[config.mk]
export PLATFORM = asap7
export DESIGN_NAME = mem_bridge
export DESIGN_NICKNAME = d
export VERILOG_FILES = /design/src/rtl/mem_bridge.sv
export SDC_FILE = /design/constraint.sdc
export NUM_CORES = 1
export LEC_CHECK = 0
export BUFFER_PORTS_ARGS = -buffer_cell BUFx4_ASAP7_75t_R
export CORE_MARGIN = 2
export CORE_UTILIZATION = 57
export CORNER = BC
export CTS_CLUSTER_SIZE = 20
export DETAILED_ROUTE_END_ITERATION = 8
export GPL_ROUTABILITY_DRIVEN = 0
export PLACE_DENSITY = 0.88
export SYNTH_ARGS = -nofsm -noshare
export SYNTH_HDL_FRONTEND = slang
export SYNTH_SLANG_ARGS = --single-unit
[constraint.sdc]
# times in ps, capacitances in fF
create_clock -name clk -period 499 [get_ports clk]
set_clock_uncertainty 20 [all_clocks]
set_input_delay 99.8 -clock clk [delete_from_list [all_inputs] [get_ports clk]]
set_output_delay 99.8 -clock clk [all_outputs]
set_load 1 [all_outputs]
[src/rtl/mem_bridge.sv]
// mem_bridge: valid/ready memory-access unit between the multicycle core and a variable-latency port.
// Define MEM_BRIDGE_TIMEOUT_EN to build the REQ/RESP watchdog that abandons a stuck transaction.
module mem_bridge #(
    parameter int ADDR_W  = 32,
    parameter int DATA_W  = 32,
    parameter int TIMEOUT = 255
) (
    input  logic              clk,
    input  logic              rst,
    input  logic              c_req,
    input  logic              c_we,
    input  logic [1:0]        c_size,
    input  logic              c_unsigned,
    input  logic [ADDR_W-1:0] c_addr,
    input  logic [DATA_W-1:0] c_wdata,
    output logic [DATA_W-1:0] c_rdata,
    output logic              c_done,
    output logic              c_err,
    output logic              busy,
    output logic              m_valid,
    input  logic              m_ready,
    output logic              m_we,
    output logic [ADDR_W-1:0] m_addr,
    output logic [DATA_W/8-1:0] m_be,
    output logic [DATA_W-1:0] m_wdata,
    input  logic              m_rvalid,
    input  logic [DATA_W-1:0] m_rdata
);
    localparam int NB = DATA_W / 8;
    localparam int OB = $clog2(NB);

    typedef enum logic [1:0] {IDLE, REQ, RESP} state_t;

    state_t            r_state;
    logic              r_busy;
    logic              r_valid;
    logic              r_we;
    logic              r_done;
    logic              r_err;
    logic              r_uns;
    logic [ADDR_W-1:0] r_addr;
    logic [NB-1:0]     r_be;
    logic [DATA_W-1:0] r_wdata;
    logic [DATA_W-1:0] r_rdata;
    logic [OB-1:0]     r_off;
    logic [1:0]        r_size;

    logic [OB-1:0]     w_off;
    logic              w_misaligned;
    logic [NB-1:0]     w_be;
    logic [DATA_W-1:0] w_wdata;
    logic [DATA_W-1:0] w_rdata;
    logic              w_timeout;

    function automatic logic [NB-1:0] lane_mask(input logic [1:0] sz);
        return ~({NB{1'b1}} << (1 << sz));
    endfunction

    function automatic logic [DATA_W-1:0] data_mask(input logic [1:0] sz);
        return ~({DATA_W{1'b1}} << (8 << sz));
    endfunction

    function automatic logic is_misaligned(input logic [OB-1:0] off, input logic [1:0] sz);
        return ((off & OB'((1 << sz) - 1)) != '0) || (sz == 2'd3 && DATA_W < 64);
    endfunction

    // Keep the low 2^sz bytes and fill the rest with the sign bit or zero.
    function automatic logic [DATA_W-1:0] extend_load(input logic [DATA_W-1:0] d,
                                                      input logic [1:0] sz,
                                                      input logic uns);
        logic [DATA_W-1:0] keep;
        logic [DATA_W-1:0] top;
        logic              s;
        keep = data_mask(sz);
        top  = {{(DATA_W-1){1'b0}}, 1'b1} << ((8 << sz) - 1);
        s    = ~uns & (|(d & top));
        return (d & keep) | ({DATA_W{s}} & ~keep);
    endfunction

    assign w_off        = c_addr[OB-1:0];
    assign w_misaligned = is_misaligned(w_off, c_size);
    assign w_be         = lane_mask(c_size) << w_off;
    assign w_wdata      = (c_wdata & data_mask(c_size)) << {w_off, 3'b000};
    assign w_rdata      = extend_load(m_rdata >> {r_off, 3'b000}, r_size, r_uns);

`ifdef MEM_BRIDGE_TIMEOUT_EN
    localparam int CNT_W = (TIMEOUT < 256) ? 8 : 16;
    logic [CNT_W-1:0] r_cnt;

    // Idle clears the count, so it starts from zero on every entry to REQ.
    always_ff @(posedge clk or posedge rst) begin
        if (rst)
            r_cnt <= '0;
        else if (r_state == IDLE)
            r_cnt <= '0;
        else
            r_cnt <= r_cnt + 1'b1;
    end

    assign w_timeout = (r_cnt == CNT_W'(TIMEOUT - 1));
`else
    // Without the watchdog TIMEOUT has no effect; the compare is constant false.
    assign w_timeout = (TIMEOUT < 0);
`endif

    always_ff @(posedge clk or posedge rst) begin
        if (rst) begin
            r_state <= IDLE;
            r_busy  <= 1'b0;
            r_valid <= 1'b0;
            r_we    <= 1'b0;
            r_done  <= 1'b0;
            r_err   <= 1'b0;
            r_uns   <= 1'b0;
            r_addr  <= '0;
            r_be    <= '0;
            r_wdata <= '0;
            r_rdata <= '0;
            r_off   <= '0;
            r_size  <= '0;
        end else begin
            r_done <= 1'b0;
            r_err  <= 1'b0;
            case (r_state)
                IDLE: begin
                    if (c_req) begin
                        if (w_misaligned) begin
                            r_done <= 1'b1;
                            r_err  <= 1'b1;
                        end else begin
                            r_state <= REQ;
                            r_busy  <= 1'b1;
                            r_valid <= 1'b1;
                            r_we    <= c_we;
                            r_addr  <= {c_addr[ADDR_W-1:OB], {OB{1'b0}}};
                            r_be    <= w_be;
                            r_wdata <= w_wdata;
                            r_off   <= w_off;
                            r_size  <= c_size;
                            r_uns   <= c_unsigned;
                        end
                    end
                end
                REQ: begin
                    if (m_ready) begin
                        r_valid <= 1'b0;
                        if (r_we) begin
                            r_state <= IDLE;
                            r_busy  <= 1'b0;
                            r_done  <= 1'b1;
                        end else begin
                            r_state <= RESP;
                        end
                    end else if (w_timeout) begin
                        r_valid <= 1'b0;
                        r_state <= IDLE;
                        r_busy  <= 1'b0;
                        r_done  <= 1'b1;
                        r_err   <= 1'b1;
                    end
                end
                RESP: begin
                    if (m_rvalid) begin
                        r_rdata <= w_rdata;
                        r_state <= IDLE;
                        r_busy  <= 1'b0;
                        r_done  <= 1'b1;
                    end else if (w_timeout) begin
                        r_state <= IDLE;
                        r_busy  <= 1'b0;
                        r_done  <= 1'b1;
                        r_err   <= 1'b1;
                    end
                end
                default: begin
                    r_state <= IDLE;
                    r_busy  <= 1'b0;
                    r_valid <= 1'b0;
                end
            endcase
        end
    end

    assign c_rdata = r_rdata;
    assign c_done  = r_done;
    assign c_err   = r_err;
    assign busy    = r_busy;
    assign m_valid = r_valid;
    assign m_we    = r_we;
    assign m_addr  = r_addr;
    assign m_be    = r_be;
    assign m_wdata = r_wdata;

endmodule

[asap7_excerpts/config.mk]
# Some lines of asap7/config.mk
# A value set with ?= is a default, which the design's own settings replace.
export DONT_USE_CELLS          = *x1p*_ASAP7* *xp*_ASAP7*
export DONT_USE_CELLS          += SDF* ICG*
export MIN_ROUTING_LAYER       ?= M2
export MIN_CLK_ROUTING_LAYER   ?= M4
export MAX_ROUTING_LAYER       ?= M7
[asap7_excerpts/tech.lef]
# Some lines of asap7/lef/asap7_tech_1x_201209.lef
LAYER M1
  TYPE ROUTING ;
  DIRECTION VERTICAL ;
  PITCH 0.036 ;
  WIDTH 0.018 ;
END M1
LAYER M2
  TYPE ROUTING ;
  DIRECTION HORIZONTAL ;
  WIDTH 0.018 ;
  PITCH 0.045 0.036 ;
END M2
LAYER M3
  TYPE ROUTING ;
  DIRECTION VERTICAL ;
  PITCH 0.036 ;
  WIDTH 0.018 ;
END M3
LAYER M4
  TYPE ROUTING ;
  DIRECTION HORIZONTAL ;
  PITCH 0.048 ;
  WIDTH 0.024 ;
END M4
LAYER M5
  TYPE ROUTING ;
  DIRECTION VERTICAL ;
  PITCH 0.048 ;
  WIDTH 0.024 ;
END M5
LAYER M6
  TYPE ROUTING ;
  DIRECTION HORIZONTAL ;
  PITCH 0.064 ;
  WIDTH 0.032 ;
END M6
LAYER M7
  TYPE ROUTING ;
  DIRECTION VERTICAL ;
  PITCH 0.064 ;
  WIDTH 0.032 ;
  TYPE ROUTING ;
  DIRECTION VERTICAL ;
END M7
# Some lines of asap7/lef/asap7sc7p5t_28_R_1x_220121a.lef
SITE asap7sc7p5t
  CLASS CORE ;
  SIZE 0.054 BY 0.270 ;
END asap7sc7p5t
[asap7_excerpts/setRC.tcl]
# Some lines of asap7/setRC.tcl
# kohm/um and fF/um, for estimates until the routed wires are extracted.
set_layer_rc -layer M2 -resistance 4.62311E-02 -capacitance 1.84542E-01
set_layer_rc -layer M3 -resistance 3.63251E-02 -capacitance 1.53955E-01
set_layer_rc -layer M4 -resistance 2.03083E-02 -capacitance 1.89434E-01
set_layer_rc -layer M5 -resistance 1.93005E-02 -capacitance 1.71593E-01
set_layer_rc -layer M6 -resistance 1.18619E-02 -capacitance 1.76146E-01
set_layer_rc -layer M7 -resistance 1.25311E-02 -capacitance 1.47030E-01
set_wire_rc -signal -resistance 3.23151E-02 -capacitance 1.73323E-01
set_wire_rc -clock -resistance 5.13971E-02 -capacitance 1.44549E-01
[asap7_excerpts/cells.lib]
/* An excerpt, not the whole library; the values are those that the flow read. It holds, for a
   selection of cell families, the type with the most instances after synthesis of run 1. Some cells
   of the worst setup path after synthesis of run 1 are included. Delay tables are given for some
   arcs of that path. Of an arc's conditions, only those that set its delay on the path are kept.
   Further tables are examples, with their first few index points only. Units and nominal
   conditions, the same in each file, are given once. Other cells, attributes and tables are
   omitted. */
/* asap7/lib/NLDM/asap7sc7p5t_AO_RVT_FF_nldm_211120.lib.gz */
library (asap7sc7p5t_AO_RVT_FF_nldm_211120) {
  delay_model : table_lookup;
  capacitive_load_unit (1,ff);
  leakage_power_unit : "1pW";
  time_unit : "1ps";
  voltage_unit : "1V";
  nom_temperature : 0;
  nom_voltage : 0.77;
  operating_conditions (PVT_0P77V_0C) {
    process : 1;
    temperature : 0;
    voltage : 0.77;
  }
  cell (AO21x1_ASAP7_75t_R) {
    area : 0.08748;
    leakage_power () {
      value : 82.0151;
    }
    pin (Y) {
      direction : output;
      function : "(A1 * A2) + (B)";
      max_capacitance : 46.08;
    }
    pin (A1) {
      direction : input;
      capacitance : 0.620008;
    }
    pin (A2) {
      direction : input;
      capacitance : 0.634173;
    }
    pin (B) {
      direction : input;
      capacitance : 0.634463;
    }
  }
}
/* asap7/lib/NLDM/asap7sc7p5t_INVBUF_RVT_FF_nldm_220122.lib.gz */
library (asap7sc7p5t_INVBUF_RVT_FF_nldm_211120) {
  lu_table_template (delay_template_7x7_x1) {
    variable_1 : input_net_transition;
    variable_2 : total_output_net_capacitance;
  }
  cell (BUFx2_ASAP7_75t_R) {
    area : 0.0729;
    pin (Y) {
      direction : output;
      function : "A";
      max_capacitance : 92.16;
      timing () {
        related_pin : "A";
        timing_sense : positive_unate;
        timing_type : combinational;
        cell_rise (delay_template_7x7_x1) {
          index_1 ("5, 10, 20, 40, 80, 160, 320");
          index_2 ("1.44, 2.88, 5.76, 11.52, 23.04, 46.08, 92.16");
          values ( \
            "12.833, 15.1458, 19.2469, 27.0069, 42.2618, 72.6543, 133.354", \
            "14.375, 16.6819, 20.7855, 28.5441, 43.7948, 74.1835, 134.892", \
            "17.1077, 19.4002, 23.4934, 31.2509, 46.5124, 76.8973, 137.61", \
            "20.8177, 23.184, 27.2907, 35.1222, 50.3904, 80.7705, 141.482", \
            "25.6039, 28.1015, 32.3042, 40.0777, 55.4388, 85.8452, 146.558", \
            "31.6728, 34.398, 38.8072, 46.5747, 61.8341, 92.0182, 152.527", \
            "38.4882, 41.6179, 46.4592, 54.3858, 69.8277, 100.137, 160.306" \
          );
        }
      }
    }
    pin (A) {
      direction : input;
      capacitance : 0.577042;
    }
  }
  cell (INVx1_ASAP7_75t_R) {
    area : 0.04374;
    leakage_power () {
      value : 32.6162;
    }
    pin (Y) {
      direction : output;
      function : "!A";
      max_capacitance : 46.08;
    }
    pin (A) {
      direction : input;
      capacitance : 0.683716;
    }
  }
}
/* asap7/lib/NLDM/asap7sc7p5t_OA_RVT_FF_nldm_211120.lib.gz */
library (asap7sc7p5t_OA_RVT_FF_nldm_211120) {
  lu_table_template (delay_template_7x7_x1) {
    variable_1 : input_net_transition;
    variable_2 : total_output_net_capacitance;
  }
  cell (OA21x2_ASAP7_75t_R) {
    area : 0.10206;
    pin (Y) {
      direction : output;
      function : "(A1 * B) + (A2 * B)";
      max_capacitance : 92.16;
      timing () {
        related_pin : "B";
        timing_sense : positive_unate;
        timing_type : combinational;
        when : "(A1 * !A2)";
        cell_rise (delay_template_7x7_x1) {
          index_1 ("5, 10, 20, 40, 80, 160, 320");
          index_2 ("1.44, 2.88, 5.76, 11.52, 23.04, 46.08, 92.16");
          values ( \
            "16.2206, 18.7715, 23.1502, 31.1067, 46.4611, 76.8978, 137.659", \
            "17.1387, 19.688, 24.067, 32.0298, 47.3849, 77.8255, 138.587", \
            "18.9316, 21.4773, 25.8598, 33.8223, 49.1643, 79.6105, 140.368", \
            "21.713, 24.3251, 28.7729, 36.8195, 52.1936, 82.6403, 143.418", \
            "25.7161, 28.3808, 32.8934, 40.9589, 56.4464, 86.9932, 147.727", \
            "31.0501, 33.8855, 38.5195, 46.6284, 62.1785, 92.6434, 153.608", \
            "37.5161, 40.666, 45.6937, 54.1401, 69.7116, 100.244, 161.192" \
          );
        }
      }
    }
    pin (A1) {
      direction : input;
      capacitance : 0.618357;
    }
    pin (A2) {
      direction : input;
      capacitance : 0.64849;
    }
    pin (B) {
      direction : input;
      capacitance : 0.636321;
    }
  }
}
/* asap7/lib/NLDM/asap7sc7p5t_SIMPLE_RVT_FF_nldm_211120.lib.gz */
library (asap7sc7p5t_SIMPLE_RVT_FF_nldm_250407) {
  lu_table_template (delay_template_7x7) {
    variable_1 : input_net_transition;
    variable_2 : total_output_net_capacitance;
  }
  cell (OR2x2_ASAP7_75t_R) {
    area : 0.08748;
    pin (Y) {
      direction : output;
      function : "(A) + (B)";
      max_capacitance : 92.16;
      timing () {
        related_pin : "B";
        timing_sense : positive_unate;
        timing_type : combinational;
        cell_rise (delay_template_7x7) {
          index_1 ("5, 10, 20, 40, 80, 160, 320");
          index_2 ("1.44, 2.88, 5.76, 11.52, 23.04, 46.08, 92.16");
          values ( \
            "13.5232, 15.8733, 20.0137, 27.7897, 43.0677, 73.4896, 134.273", \
            "15.043, 17.3886, 21.5341, 29.3215, 44.5975, 75.0388, 135.819", \
            "17.8193, 20.1622, 24.3099, 32.0981, 47.3896, 77.8063, 138.588", \
            "21.6832, 24.0893, 28.3038, 36.1642, 51.4196, 81.8846, 142.66", \
            "26.7702, 29.2902, 33.576, 41.4152, 56.7025, 87.1543, 147.935", \
            "33.2783, 36.071, 40.5396, 48.4281, 63.6392, 94.0728, 154.962", \
            "41.3801, 44.5787, 49.4787, 57.5926, 72.8219, 103.213, 164.019" \
          );
        }
      }
    }
    pin (A) {
      direction : input;
      capacitance : 0.574119;
    }
    pin (B) {
      direction : input;
      capacitance : 0.572042;
    }
  }
}
/* asap7/lib/NLDM/asap7sc7p5t_SEQ_RVT_FF_nldm_220123.lib */
library (asap7sc7p5t_SEQ_RVT_FF_nldm_220123) {
  power_lut_template (passive_power_template_7x1) {
    variable_1 : input_transition_time;
  }
  cell (DFFASRHQNx1_ASAP7_75t_R) {
    area : 0.37908;
    leakage_power () {
      value : 190.671;
    }
    pin (QN) {
      direction : output;
      function : "IQN";
      max_capacitance : 46.08;
    }
    pin (CLK) {
      direction : input;
      capacitance : 0.503152;
      internal_power () {
        when : "(!D * !RESETN * !SETN * !QN)";
        rise_power (passive_power_template_7x1) {
          index_1 ("5, 10, 20");
          values ( \
            "0.3345, 0.32966, 0.324972" \
          );
        }
      }
    }
    pin (D) {
      direction : input;
      capacitance : 0.623429;
    }
    pin (RESETN) {
      direction : input;
      capacitance : 0.802909;
    }
    pin (SETN) {
      direction : input;
      capacitance : 1.16446;
    }
    ff (IQN,IQNN) {
      clear : "!SETN";
      clocked_on : "CLK";
      next_state : "!D";
      preset : "!RESETN";
    }
  }
}
### Cells and area after synthesis of run 1, for the excerpt's cell types

Cells by type:

| cell | number | total area (um2) |
|---|---|---|
| INVx1 | 115 | 5.030 |
| DFFASRHQNx1 | 110 | 41.699 |
| AO21x1 | 108 | 9.448 |
| OA21x2 | 46 | 4.695 |
| BUFx2 | 33 | 2.406 |
| OR2x2 | 12 | 1.050 |
| other types (26) | 183 | 20.747 |
| all cells | 607 | 85.074 |

### Cell delays on the worst setup path before layout of run 1

No wires, ideal clock.

| start of the path | value |
|---|---|
| path type | input to register |
| arrival at the input port | 99.8 ps |

Arc by arc:

| cell | pins | edges | input transition (ps) | fanout | load (fF) | cell delay (ps) | arrival at the output (ps) |
|---|---|---|---|---|---|---|---|
| BUFx3 | A to Y | rise to rise | 0.0 | 9 | 6.80 | 15.6 | 115.4 |
| OR2x2 | B to Y | rise to rise | 16.6 | 7 | 4.45 | 21.5 | 136.9 |
| BUFx2 | A to Y | rise to rise | 16.5 | 10 | 5.43 | 22.1 | 159.0 |
| AND3x1 | C to Y | rise to rise | 19.1 | 1 | 0.63 | 18.6 | 177.6 |
| AO21x1 | B to Y | rise to rise | 8.9 | 2 | 0.95 | 12.2 | 189.7 |
| AO221x1 | A2 to Y | rise to rise | 9.4 | 1 | 0.64 | 20.3 | 210.0 |
| OA21x2 | B to Y | rise to rise | 9.3 | 1 | 0.62 | 15.6 | 225.6 |

| end of the path | value |
|---|---|
| arrival | 225.6 ps |
| required time | 464.3 ps |
| slack | 238.8 ps |

==> results of run 1 <==
-- per-layer routing --
| metal | vias up | wire, um | global-route usage (%) | share of wire, % |
|---|---|---|---|---|
| M3 | 668 | 1020 | 19.1 | 45 |
| M5 | 0 | 156 | 4.63 | 6.8 |
| M4 | 122 | 376 | 5.59 | 16 |
| M6 | 0 | 0 | 0 | 0 |
| M7 | - | 0 | 0 | 0 |
| M2 | 3660 | 729 | 21.8 | 32 |
| M1 | 2525 | - | - | - |
-- stage by stage --
stage	area (um2)	utilization, %	hold WS [ps]
2_1_floorplan	89.9	-	17.3
3_3_place_gp	111	76.7	18.4
3_5_place_dp	111	76.7	18.4
4_1_cts	112	77.8	18.4
5_1_grt	112	77.8	20.4
6_report	112	77.8	18.5
-- cell type report --
type / count / area [um2] / share of cell area (%)
Timing Repair Buffer: 212 / 21.6 / 19.3
Sequential cell: 110 / 41.7 / 37.2
Clock buffer: 12 / 1.24 / 1.10
Inverter: 118 / 5.22 / 4.65
Clock inverter: 3 / 0.248 / 0.221
Tie cell: 112 / 4.90 / 4.36
Tap cell: 88 / 2.57 / 2.29
Multi-Input combinational cell: 335 / 34.7 / 31.0
-- where the power goes --
part	switching, W	total (W)	leakage (nW)	internal (W)
Combinational	0.000263	0.000648	41.0	0.000385
Clock	0.000107	0.000168	1.10	0.0000612
Sequential	0.0000554	0.000519	12.8	0.000464
Total	0.000425	0.00134	54.9	0.000910
-- state kept, by name, summed over array words and instances (netlist names) --
| name | flops |
|---|---|
| c_rdata | 32 |
| m_wdata | 32 |
| m_addr | 30 |
| m_be | 4 |
| r_off | 2 |
| r_size | 2 |
| r_state | 2 |
| busy | 1 |
| c_done | 1 |
| c_err | 1 |
| m_valid | 1 |
| m_we | 1 |
| r_uns | 1 |
-- layout by cell type (no fill, tap or decap), drive strengths merged --
cell       instances
AND2              40
AND3              19
AO21             109
AO22              17
AO221              9
AO32              20
AOI21              3
AOI211             2
AOI22              1
AOI221             6
BUF              224
DFFASRHQN        110
INV              121
NAND2              5
NOR2               7
NOR3               1
OA21              46
OA211              9
OA22              23
OAI21              1
OAI22              1
OR2               12
OR3                4
TIEHI            110
TIELO              2
-- how the worst max path moves through the flow --
stage | startpoint | slack (ps) | cells after the start | to
after floorplan | rst | 176 | 1 | busy$_DFFE_PP0P_
after global placement | c_addr[0] | 153 | 8 | m_wdata[28]$_DFFE_PP0P_
after detailed placement | c_addr[0] | 148 | 8 | m_wdata[31]$_DFFE_PP0P_
after CTS | r_off[0]$_DFFE_PP0P_ | 187 | 5 | c_rdata[17]$_DFFE_PP0P_
after global routing | r_off[0]$_DFFE_PP0P_ | 173 | 5 | c_rdata[21]$_DFFE_PP0P_
final | r_off[0]$_DFFE_PP0P_ | 180 | 5 | c_rdata[22]$_DFFE_PP0P_
-- cell families (layout without fill, tap and decap cells) --
logic type / after synthesis / count (layout)
flops: 110 / 110
other cells: 2 / 112
buf+inv: 160 / 345
simple gates: 88 / 88
compound gates: 247 / 247
==> key figures, run 1 <==
Power and ir drop
  • PwrDens: 11900 nW/um2
  • Max VDD drop: 2.83 mV
  • Total power: 0.00134 W
  • Leakage: 54.9 nW

Worst setup path
  • CP required: 525 ps
  • Reg2reg setup slack: 180 ps
  • CP top delay family: flip-flops
  • CP startpoint kind: register
  • CP Data Arrival Time: 344 ps
  • Crit. End Element: register
  • Register-to-Register Path Depth: 5
  • Crit Path Max Fanout: 28
  • Worst r2r dst: c_rdata[22]$_DFFE_PP0P_
  • Worst-path cell chain: INVx2 > AND2x4 > AO32x1 > OA211x2 > OA22x2
  • Crit path largest cell delay: 105 ps
  • Worst Path Class, Setup: reg -> reg
  • CP Buf/Inv Count: 1
  • R2r startpoint: r_off[0]$_DFFE_PP0P_
  • Worst path slowest cell: DFFASRHQNx1

Place
  • Buffers added on ports: 207
  • DP HPWL: 1800 um
  • Placed cell count: 975
  • Place WS: 148 ps

Cells and area
  • Fin nets: 1003
  • Non-filler cells, final: 990
  • Fillers: 728
  • Synth-to-Final Area Change: 31.9%
  • Fraction of layout cells with a size suffix above 1: 40.2%
  • ANT cells: 0

Global route
  • Total gr overflow: 0
  • Largest net degree at the start of global routing: 88
  • Gr usage total: 10.3%
  • Vias in the first global route: 6426
  • First-pass GRT wire length: 3480 um

Timing
  • RSZ-0062 raised after global routing: no
  • Post-route minimum period: 319 ps
  • Fmax: 3.14 GHz
  • TNS Setup: 0 ps
  • Post-route clock period utilization: 63.9%
  • Slew Limit Fails: 0
  • Min setup slack post-route: 180 ps
  • Setup violators final: 0
  • Count of final hold-check violations: 0
  • Worst slew pin tran: 198 ps
  • Max_slew headroom: 38.2%

Clock network
  • Clk root buf: BUFx4
  • Clk pin slew, worst setup/hold paths: 24 ps
  • CTS Hold Bufs: 0
  • Worst-skew pair later-pin latency: 50 ps
  • Post_cts resized: 0
  • CTS tree: built
  • Postcts setup bufs: 0
  • H-tree Lvls: 3
  • CTS buffer count: 9
  • Max clock buf depth: 2
  • Clock sink total: 110

Synth
  • Leading post-synthesis cells by cell area: DFFASRHQNx1, AO21x1, INVx1
  • Syn_area_per_cell: 0.140 um2
  • Post-synthesis compound-gate area fraction: 31.6%
  • Xor and xnor area share after synthesis: 0%
  • Top-count cell post-synth: INVx1
  • Adder-Cell Fraction of Synth Area: 0%
  • Top cells by count, synth: INVx1, DFFASRHQNx1, AO21x1
  • Mapped Cells: 607
  • Simple-gate share of the synthesized area: 9.27%
  • Cell area after synthesis: 85.1 um2
  • Ys async rst share: 100%
  • Post-synth top area share: 49.0%
  • Distinct cell type count after synthesis: 32
  • Synth warn: 1
  • Largest family of logic cells by synthesized area: compound AO/OA/AOI/OAI gates
  • Ys flop type: DFFASRHQNx1
  • Area leader, netlist: DFFASRHQNx1
  • Synthesized flop and latch total: 110
  • Sequential fraction of the synthesis area: 49.0%

Floorplan
  • Initial core utilization: 58.9%
  • # rows: 44
  • I/O pin total: 210
  • Core area: 144 um2
  • Chip height: 16.2 um
  • Die width: 16.2 um
  • Die Area: 263 um2

Run
  • Max_cap viols: 0

Detailed routing
  • DRC Markers: 0
  • Drt initial violations: 251
  • Routed WL: 2280 um
  • Post-DRT Antenna Nets: 0
  • Wirelength per Cell: 2.31 um
  • Pre-antenna DRT Iters: 4
  • Average via count per standard cell: 7.05
  • Via count: 6975

Hold path
  • Hold Path Depth: 1
  • Worst-case hold path end point: busy$_DFFE_PP0P_
  • Worst min-delay path class: reg -> reg
  • Hold wc startpoint: busy$_DFFE_PP0P_

Run status
  • Outcome: completed
Note: power is estimated with default switching activity, not from simulation.
==> run 2: changes to the inputs <==
--- a/config.mk
+++ b/config.mk
@@ -7,12 +7,12 @@
 export LEC_CHECK = 0
 export BUFFER_PORTS_ARGS = -buffer_cell BUFx4_ASAP7_75t_R
 export CORE_MARGIN = 2
-export CORE_UTILIZATION = 57
+export CORE_UTILIZATION = 48
 export CORNER = BC
 export CTS_CLUSTER_SIZE = 20
 export DETAILED_ROUTE_END_ITERATION = 8
 export GPL_ROUTABILITY_DRIVEN = 0
-export PLACE_DENSITY = 0.88
+export PLACE_DENSITY = 0.79
 export SYNTH_ARGS = -nofsm -noshare
 export SYNTH_HDL_FRONTEND = slang
 export SYNTH_SLANG_ARGS = --single-unit
==> constraint.sdc (replaced) <==
# times in ps, capacitances in fF
create_clock -name clk -period 260 [get_ports clk]
set_clock_uncertainty 20 [all_clocks]
set_input_delay 52 -clock clk [delete_from_list [all_inputs] [get_ports clk]]
set_output_delay 52 -clock clk [all_outputs]
set_load 1 [all_outputs]
==> run 2 against run 1 <==
Compared with the run above: clock-buffer cell count unchanged; combinational power grew 100%; clock power is 93% higher; sequential share of layout area is 1.5 points lower; global-route usage fell by 0.72 points; design area grew 4.3%; first-iteration DRC count decreased by 2.0%.
==> key figures, run 2 (synthesis results as in run 1) <==
Clock network
  • Max clock buf depth: 2 (unchanged)
  • CTS buffer count: 9 (unchanged)
  • Clk root buf: BUFx4
  • CTS tree: built
  • Clock sink total: 110 (unchanged)
  • Worst-skew pair later-pin latency: 50 ps (about the same)
  • H-tree Lvls: 3 (unchanged)
  • Clk pin slew, worst setup/hold paths: 23 ps (about the same)
  • Postcts setup bufs: 0 (unchanged)

Floorplan
  • Die Area: 300 um2 (+14%)
  • Core area: 171 um2 (+19%)
  • # rows: 48 (+9.1%)
  • Chip height: 17.3 um (+6.8%)
  • I/O pin total: 210 (unchanged)
  • Die width: 17.3 um (+6.8%)
  • Initial core utilization: 49.6% (-9.3 points)

Global route
  • Total gr overflow: 0 (unchanged)
  • Vias in the first global route: 6855 (+6.7%)
  • Gr usage total: 9.63% (-0.72 points)
  • First-pass GRT wire length: 3730 um (+7.2%)
  • GRT Max-Usage Layer: M2
  • M4 Use GR: 5.58% (-0.012 points)
  • Largest net degree at the start of global routing: 61 (-31%)
  • M2 Use GR: 19.9% (-2.0 points)
  • M3 usage: 18.7% (-0.40 points)

Power and ir drop
  • Combinational share of power: 50.0% (+1.5 points)
  • Clock power share: 12.5% (about the same)
  • Seq pwr share: 37.5% (-1.4 points)
  • Max VDD drop: 5.65 mV (+100%)
  • PwrDens: 22200 nW/um2 (+87%)
  • Switching Share: 32.0% (+0.17 points)
  • Switching Power: 0.000833 W (+96%)
  • Leakage: 58.2 nW (+6.2%)
  • P_int: 0.00177 W (+94%)

Worst setup path
  • CP required: 277 ps (-247 ps)
  • Worst path slowest cell: DFFASRHQNx1
  • Crit path largest cell delay: 67 ps (-38 ps)
  • Reg2reg setup slack: 27 ps (-153 ps)
  • CP startpoint kind: register
  • CP Data Arrival Time: 250 ps (-94 ps)
  • Worst Path Class, Setup: reg -> reg
  • Crit Path Max Fanout: 16 (-43%)
  • Crit. End Element: register
  • Worst-path cell chain: BUFx3 > AND2x4 > AO32x1 > OA211x2 > OA22x2

Place
  • DP HPWL: 1930 um (+7.0%)
  • Buffers added on ports: 207 (unchanged)

Timing
  • TNS Setup: 0 ps (unchanged)
  • Fmax: 4.29 GHz (+37%)
  • Max_slew headroom: 72.0% (+34 points)
  • RSZ-0062 raised after global routing: no
  • Final Hold Slack: 4.68 ps (-13.8 ps)
  • Post-route minimum period: 233 ps (-85.8 ps)
  • Setup violators final: 0 (unchanged)
  • Slew Limit Fails: 0 (unchanged)
  • Post-route clock period utilization: 89.6% (+26 points)
  • Count of final hold-check violations: 0 (unchanged)
  • Worst slew pin tran: 89.6 ps (-108 ps)

Detailed routing
  • Routed WL: 2440 um (+6.9%)
  • Post-DRT Antenna Nets: 0 (unchanged)
  • M3 wire length: 1140 um (+12%)
  • DRC Markers: 0 (unchanged)
  • Average via count per standard cell: 6.85 (-2.8%)
  • Drt initial violations: 246 (-2.0%)
  • M4 Routed Length: 391 um (+4.0%)
  • Pre-antenna DRT Iters: 5 (+1)
  • Via count: 7235 (+3.7%)
  • Wl on M2: 793 um (+8.8%)
  • Wirelength per Cell: 2.31 um (+0.19%)

Run
  • Max_cap viols: 0 (unchanged)

Cells and area
  • Fin nets: 1061 (+5.8%)
  • Fraction of layout cells with a size suffix above 1: 43.9% (+3.6 points)
  • Commonest non-fill, non-tap cells in the layout: BUFx4, INVx1, DFFASRHQNx1, TIEHIx1, AO21x1
  • Synth-to-Final Area Change: 37.7%
  • Most common cell after layout, fill and taps aside: BUFx4
  • ANT cells: 0 (unchanged)

Hold path
  • Worst min-delay path class: in -> reg

Run status
  • Outcome: completed
run 2: cell count changes in the layout (fill, tap and decap cells not counted), sizes merged:
cell and delta:
BUF +58
run 2: timing repair:
action,CTS,global route
hold buffers,41,1
endpoints found under the hold margin,49,3
resized for setup,0,0
run 2: layout make-up:
| class | instances | area, um2 |
|---|---|---|
| tie | 112 | 4.90 |
| multi-input combinational | 335 | 34.7 |
| clock inverter | 3 | 0.248 |
| fill | 835 | 54.4 |
| inverter | 118 | 5.22 |
| tap | 96 | 2.80 |
| timing repair buffer | 270 | 26.3 |
| sequential | 110 | 41.7 |
| clock buffer | 12 | 1.24 |
run 2: power groups by stage:
stage	Clock (W)	Sequential (W)	Combinational, W
2_1_floorplan	0	0.000982	0.000770
3_3_place_gp	0	0.000993	0.00128
3_5_place_dp	0	0.000997	0.00129
4_1_cts	0.000327	0.000977	0.00131
5_1_grt	0.000345	0.000987	0.00136
6_report	0.000324	0.000977	0.00130
run 2: worst max-delay path: cells and delay by family (launching register included):
| kind | cells | cell delay [ps] |
|---|---|---|
| flip-flops | 1 | 67 |
| AO/OA/AOI/OAI | 3 | 84 |
| buffers and inverters | 1 | 25 |
| AND/OR/NAND/NOR | 1 | 20 |
run 2: final timing paths:
path / from / to / depth (start not counted)
setup reg to reg: r_off[1]$_DFFE_PP0P_ / c_rdata[16]$_DFFE_PP0P_ / 5
hold / removal: c_size[0] / r_size[0]$_DFFE_PP0P_ / 2
setup / recovery: r_off[1]$_DFFE_PP0P_ / c_rdata[16]$_DFFE_PP0P_ / 5
max in group asynchronous: rst / m_addr[9]$_DFFE_PP0P_ / 5
min in group asynchronous: rst / c_rdata[20]$_DFFE_PP0P_ / 4
hold reg to reg: busy$_DFFE_PP0P_ / busy$_DFFE_PP0P_ / 1
run 2: routing by layer:
layer,part of all wire [%],vias to the layer above
M1,-,2641
M2,32,3819
M3,47,665
M4,16,110
M5,4.6,0
M6,0,0
M7,0,-
run 2: metrics by stage:
step,total power [W],cell area (um2),util (%),setup WS [ps],cells
finish,0.00260,117,68.3,27.1,1056
global route,0.00269,117,68.3,21.7,1056
CTS,0.00261,117,68.3,28.6,1055
detailed placement,0.00229,113,65.6,25.6,999
global placement,0.00227,113,65.6,28.9,999
floorplan,0.00175,89.9,-,47.6,717
==> run 3: changes to the inputs <==
--- a/config.mk
+++ b/config.mk
@@ -5,6 +5,7 @@
 export SDC_FILE = /design/constraint.sdc
 export NUM_CORES = 1
 export LEC_CHECK = 0
+export ABC_AREA = 1
 export BUFFER_PORTS_ARGS = -buffer_cell BUFx4_ASAP7_75t_R
 export CORE_MARGIN = 2
 export CORE_UTILIZATION = 48
@@ -12,7 +13,7 @@
 export CTS_CLUSTER_SIZE = 20
 export DETAILED_ROUTE_END_ITERATION = 8
 export GPL_ROUTABILITY_DRIVEN = 0
-export PLACE_DENSITY = 0.79
+export PLACE_DENSITY = 0.78
 export SYNTH_ARGS = -nofsm -noshare
 export SYNTH_HDL_FRONTEND = slang
 export SYNTH_SLANG_ARGS = --single-unit
==> run 3 against run 2 <==
Compared with the run above: hold slack worse by 0.52 ps; sequential share of layout area fell by 2.2 points; via count grew 0.80%; clock-buffer cell count fell by 2; synthesized cell count up 13%; global-route usage down 0.48 points; area after synthesis grew 6.8%; wire length fell by 2.2%; critical endpoint unchanged; largest cell class unchanged.
==> key figures, run 3 <==
Run status
  • Outcome: completed

Worst setup path
  • CP startpoint kind: register
  • Register-to-Register Path Depth: 7 (+2)
  • Worst Path Class, Setup: reg -> reg
  • Reg2reg setup slack: 26 ps (about the same)
  • Crit Path Max Fanout: 16 (unchanged)
  • CP required: 287 ps (+9 ps)
  • Worst r2r dst: c_rdata[16]$_DFFE_PP0P_
  • CP Data Arrival Time: 260 ps (+10 ps)
  • Crit. End Element: register
  • R2r startpoint: r_off[1]$_DFFE_PP0P_

Detailed routing
  • Drt initial violations: 165 (-33%)
  • Wirelength per Cell: 2.07 um (-10%)
  • M3 wire length: 1130 um (-1.1%)
  • DRC Markers: 0 (unchanged)
  • Routed WL: 2390 um (-2.2%)
  • Wl on M2: 766 um (-3.4%)
  • M4 Routed Length: 297 um (-24%)
  • Average via count per standard cell: 6.34 (-7.5%)
  • Post-DRT Antenna Nets: 0 (unchanged)
  • Pre-antenna DRT Iters: 3 (-2)
  • Via count: 7293 (+0.80%)

Power and ir drop
  • Clock power share: 10.4% (-2.1 points)
  • P_int: 0.00221 W (+25%)
  • Combinational share of power: 54.5% (+4.5 points)
  • Switching Share: 38.0% (+5.9 points)
  • Max VDD drop: 6.79 mV (+20%)
  • Switching Power: 0.00135 W (+62%)
  • PwrDens: 28500 nW/um2 (+28%)
  • Leakage: 61.3 nW (+5.2%)
  • Seq pwr share: 35.1% (-2.4 points)

Floorplan
  • I/O pin total: 210 (unchanged)
  • Initial core utilization: 49.2% (-0.37 points)
  • Chip height: 17.8 um (+2.6%)
  • Die width: 17.8 um (+2.6%)
  • Core area: 184 um2 (+7.6%)
  • # rows: 50 (+4.2%)
  • Die Area: 315 um2 (+5.2%)

Timing
  • RSZ-0062 raised after global routing: no
  • Post-route clock period utilization: 89.9% (+0.34 points)
  • Post-route minimum period: 234 ps (+0.895 ps)
  • Worst slew pin tran: 84.3 ps (-5.28 ps)
  • Max_slew headroom: 73.7% (+1.7 points)
  • TNS Setup: 0 ps (unchanged)
  • Slew Limit Fails: 0 (unchanged)
  • Setup violators final: 0 (unchanged)
  • Count of final hold-check violations: 0 (unchanged)
  • Fmax: 4.28 GHz (-0.38%)
  • Final Hold Slack: 4.16 ps (-0.519 ps)

Global route
  • M3 usage: 17.8% (-0.93 points)
  • First-pass GRT wire length: 3730 um (+0.13%)
  • Gr usage total: 9.15% (-0.48 points)
  • Total gr overflow: 0 (unchanged)
  • GRT Max-Usage Layer: M2
  • Largest net degree at the start of global routing: 59 (-3.3%)
  • M2 Use GR: 17.9% (-2.0 points)
  • Vias in the first global route: 6900 (+0.66%)
  • M4 Use GR: 4.70% (-0.88 points)

Synth
  • Top-count cell post-synth: INVx1
  • Leading post-synthesis cells by cell area: DFFASRHQNx1, NOR2x1, AO21x1
  • Syn_area_per_cell: 0.133 um2 (-5.4%)
  • Synth warn: 1 (unchanged)
  • Sequential fraction of the synthesis area: 45.9% (-3.1 points)
  • Distinct cell type count after synthesis: 26 (-19%)
  • Area leader, netlist: DFFASRHQNx1
  • Synthesized flop and latch total: 110 (unchanged)
  • Post-synth top area share: 45.9% (-3.1 points)
  • Ys async rst share: 100% (unchanged)
  • Ys flop type: DFFASRHQNx1
  • Top cells by count, synth: INVx1, DFFASRHQNx1, NOR2x1
  • Cell area after synthesis: 90.8 um2 (+6.8%)
  • Mapped Cells: 685 (+13%)

Place
  • Placed cell count: 1084 (+8.5%)
  • Placed Area: 119 um2 (+5.8%)
  • Buffers added on ports: 207 (unchanged)
  • DP HPWL: 1900 um (-1.5%)

Cells and area
  • ANT cells: 0 (unchanged)
  • Most common cell after layout, fill and taps aside: BUFx4
  • Synth-to-Final Area Change: 37.3%
  • Non-filler cells, final: 1151 (+9.0%)
  • Commonest non-fill, non-tap cells in the layout: BUFx4, INVx1, DFFASRHQNx1, TIEHIx1, NOR2x1
  • Final instance area: 125 um2 (+6.5%)
  • Post-route core utilization: 67.6% (-0.68 points)
  • Fraction of layout cells with a size suffix above 1: 34.4% (-9.4 points)
  • Fin nets: 1151 (+8.5%)

Clock network
  • Clk pin slew, worst setup/hold paths: 24 ps (about the same)
  • Post_cts resized: 0 (unchanged)
  • Max clock buf depth: 2 (unchanged)
  • Worst-skew pair later-pin latency: 51 ps (about the same)
  • CTS tree: built
  • H-tree Lvls: 3 (unchanged)
  • Clk root buf: BUFx4
  • CTS Hold Bufs: 51 (+24%)
  • Postcts setup bufs: 0 (unchanged)
  • Clock sink total: 110 (unchanged)
  • CTS buffer count: 9 (unchanged)

Hold path
  • Hold Path Depth: 3 (+1)
  • Worst-case hold path end point: r_state[0]$_DFFE_PP0P_
  • Worst min-delay path class: in -> reg
  • Hold wc startpoint: m_ready

Run
  • Max_cap viols: 0 (unchanged)
[run 3: cell count changes in the layout (fill, tap and decap cells not counted), sizes merged, moves of 12 or more]
cell	previous run	this run
OA22	23	0
AO22	17	2
OAI21	1	24
AOI21	3	51
AND2	40	14
AO21	109	81
INV	121	139
OAI22	1	17
NOR2	7	103
AO32	20	8
OR2	12	0
NAND2	5	34
[run 3: worst max-delay path by stage]
stage	slack, ps	to	start	cells after the start
4_1_cts	27	c_rdata[27]$_DFFE_PP0P_	r_off[1]$_DFFE_PP0P_	7
3_5_place_dp	10	m_wdata[3]$_DFFE_PP0P_	c_addr[1]	8
3_3_place_gp	13	m_addr[2]$_DFFE_PP0P_	c_addr[1]	8
2_1_floorplan	43	r_off[1]$_DFFE_PP0P_	c_size[0]	8
6_report	26	c_rdata[16]$_DFFE_PP0P_	r_off[1]$_DFFE_PP0P_	7
5_1_grt	18	c_rdata[27]$_DFFE_PP0P_	r_off[1]$_DFFE_PP0P_	7
[run 3: area by class of cell]
type                       count  area [um2]
clock inverter                 6       0.802
clock buffer                  10        1.15
timing repair buffer         281        27.4
inverter                     134        5.95
fill                        1008        59.7
sequential                   110        41.7
multi-input combinational    398        39.9
tap                          100        2.92
tie                          112        4.90
[run 3: layer usage]
layer	vias up	share of wire (%)
M6	0	0
M7	-	0
M5	2	8.0
M4	159	12
M1	2782	-
M3	444	47
M2	3906	32
[run 3: cell families after synthesis]
| logic type | share of synthesized area, % |
|---|---|
| buf+inv | 10.1 |
| other cells | 0.0963 |
| flops | 45.9 |
| compound gates | 27.4 |
| simple gates | 16.5 |
[run 3: power groups by stage]
| stage | combinational (W) | clock, W | sequential (W) |
|---|---|---|---|
| 6_report | 0.00194 | 0.000368 | 0.00125 |
| 5_1_grt | 0.00204 | 0.000390 | 0.00127 |
| 4_1_cts | 0.00196 | 0.000372 | 0.00125 |
| 3_5_place_dp | 0.00194 | 0 | 0.00127 |
| 3_3_place_gp | 0.00192 | 0 | 0.00126 |
| 2_1_floorplan | 0.00125 | 0 | 0.00123 |
[run 3: stage by stage]
stage / setup WS, ps / total power (W)
2_1_floorplan: 42.6 / 0.00249
3_3_place_gp: 12.6 / 0.00319
3_5_place_dp: 10.0 / 0.00320
4_1_cts: 26.6 / 0.00358
5_1_grt: 18.1 / 0.00370
6_report: 26.2 / 0.00356
[run 3: worst max-delay path, cell delays in order (launching register included)]
cell,delay (ps)
DFFASRHQNx1,68
INVx2,27
NAND3x1,18
OAI21x1,16
AOI21x1,12
AOI21x1,13
NAND2x2,35
AOI21x1,12
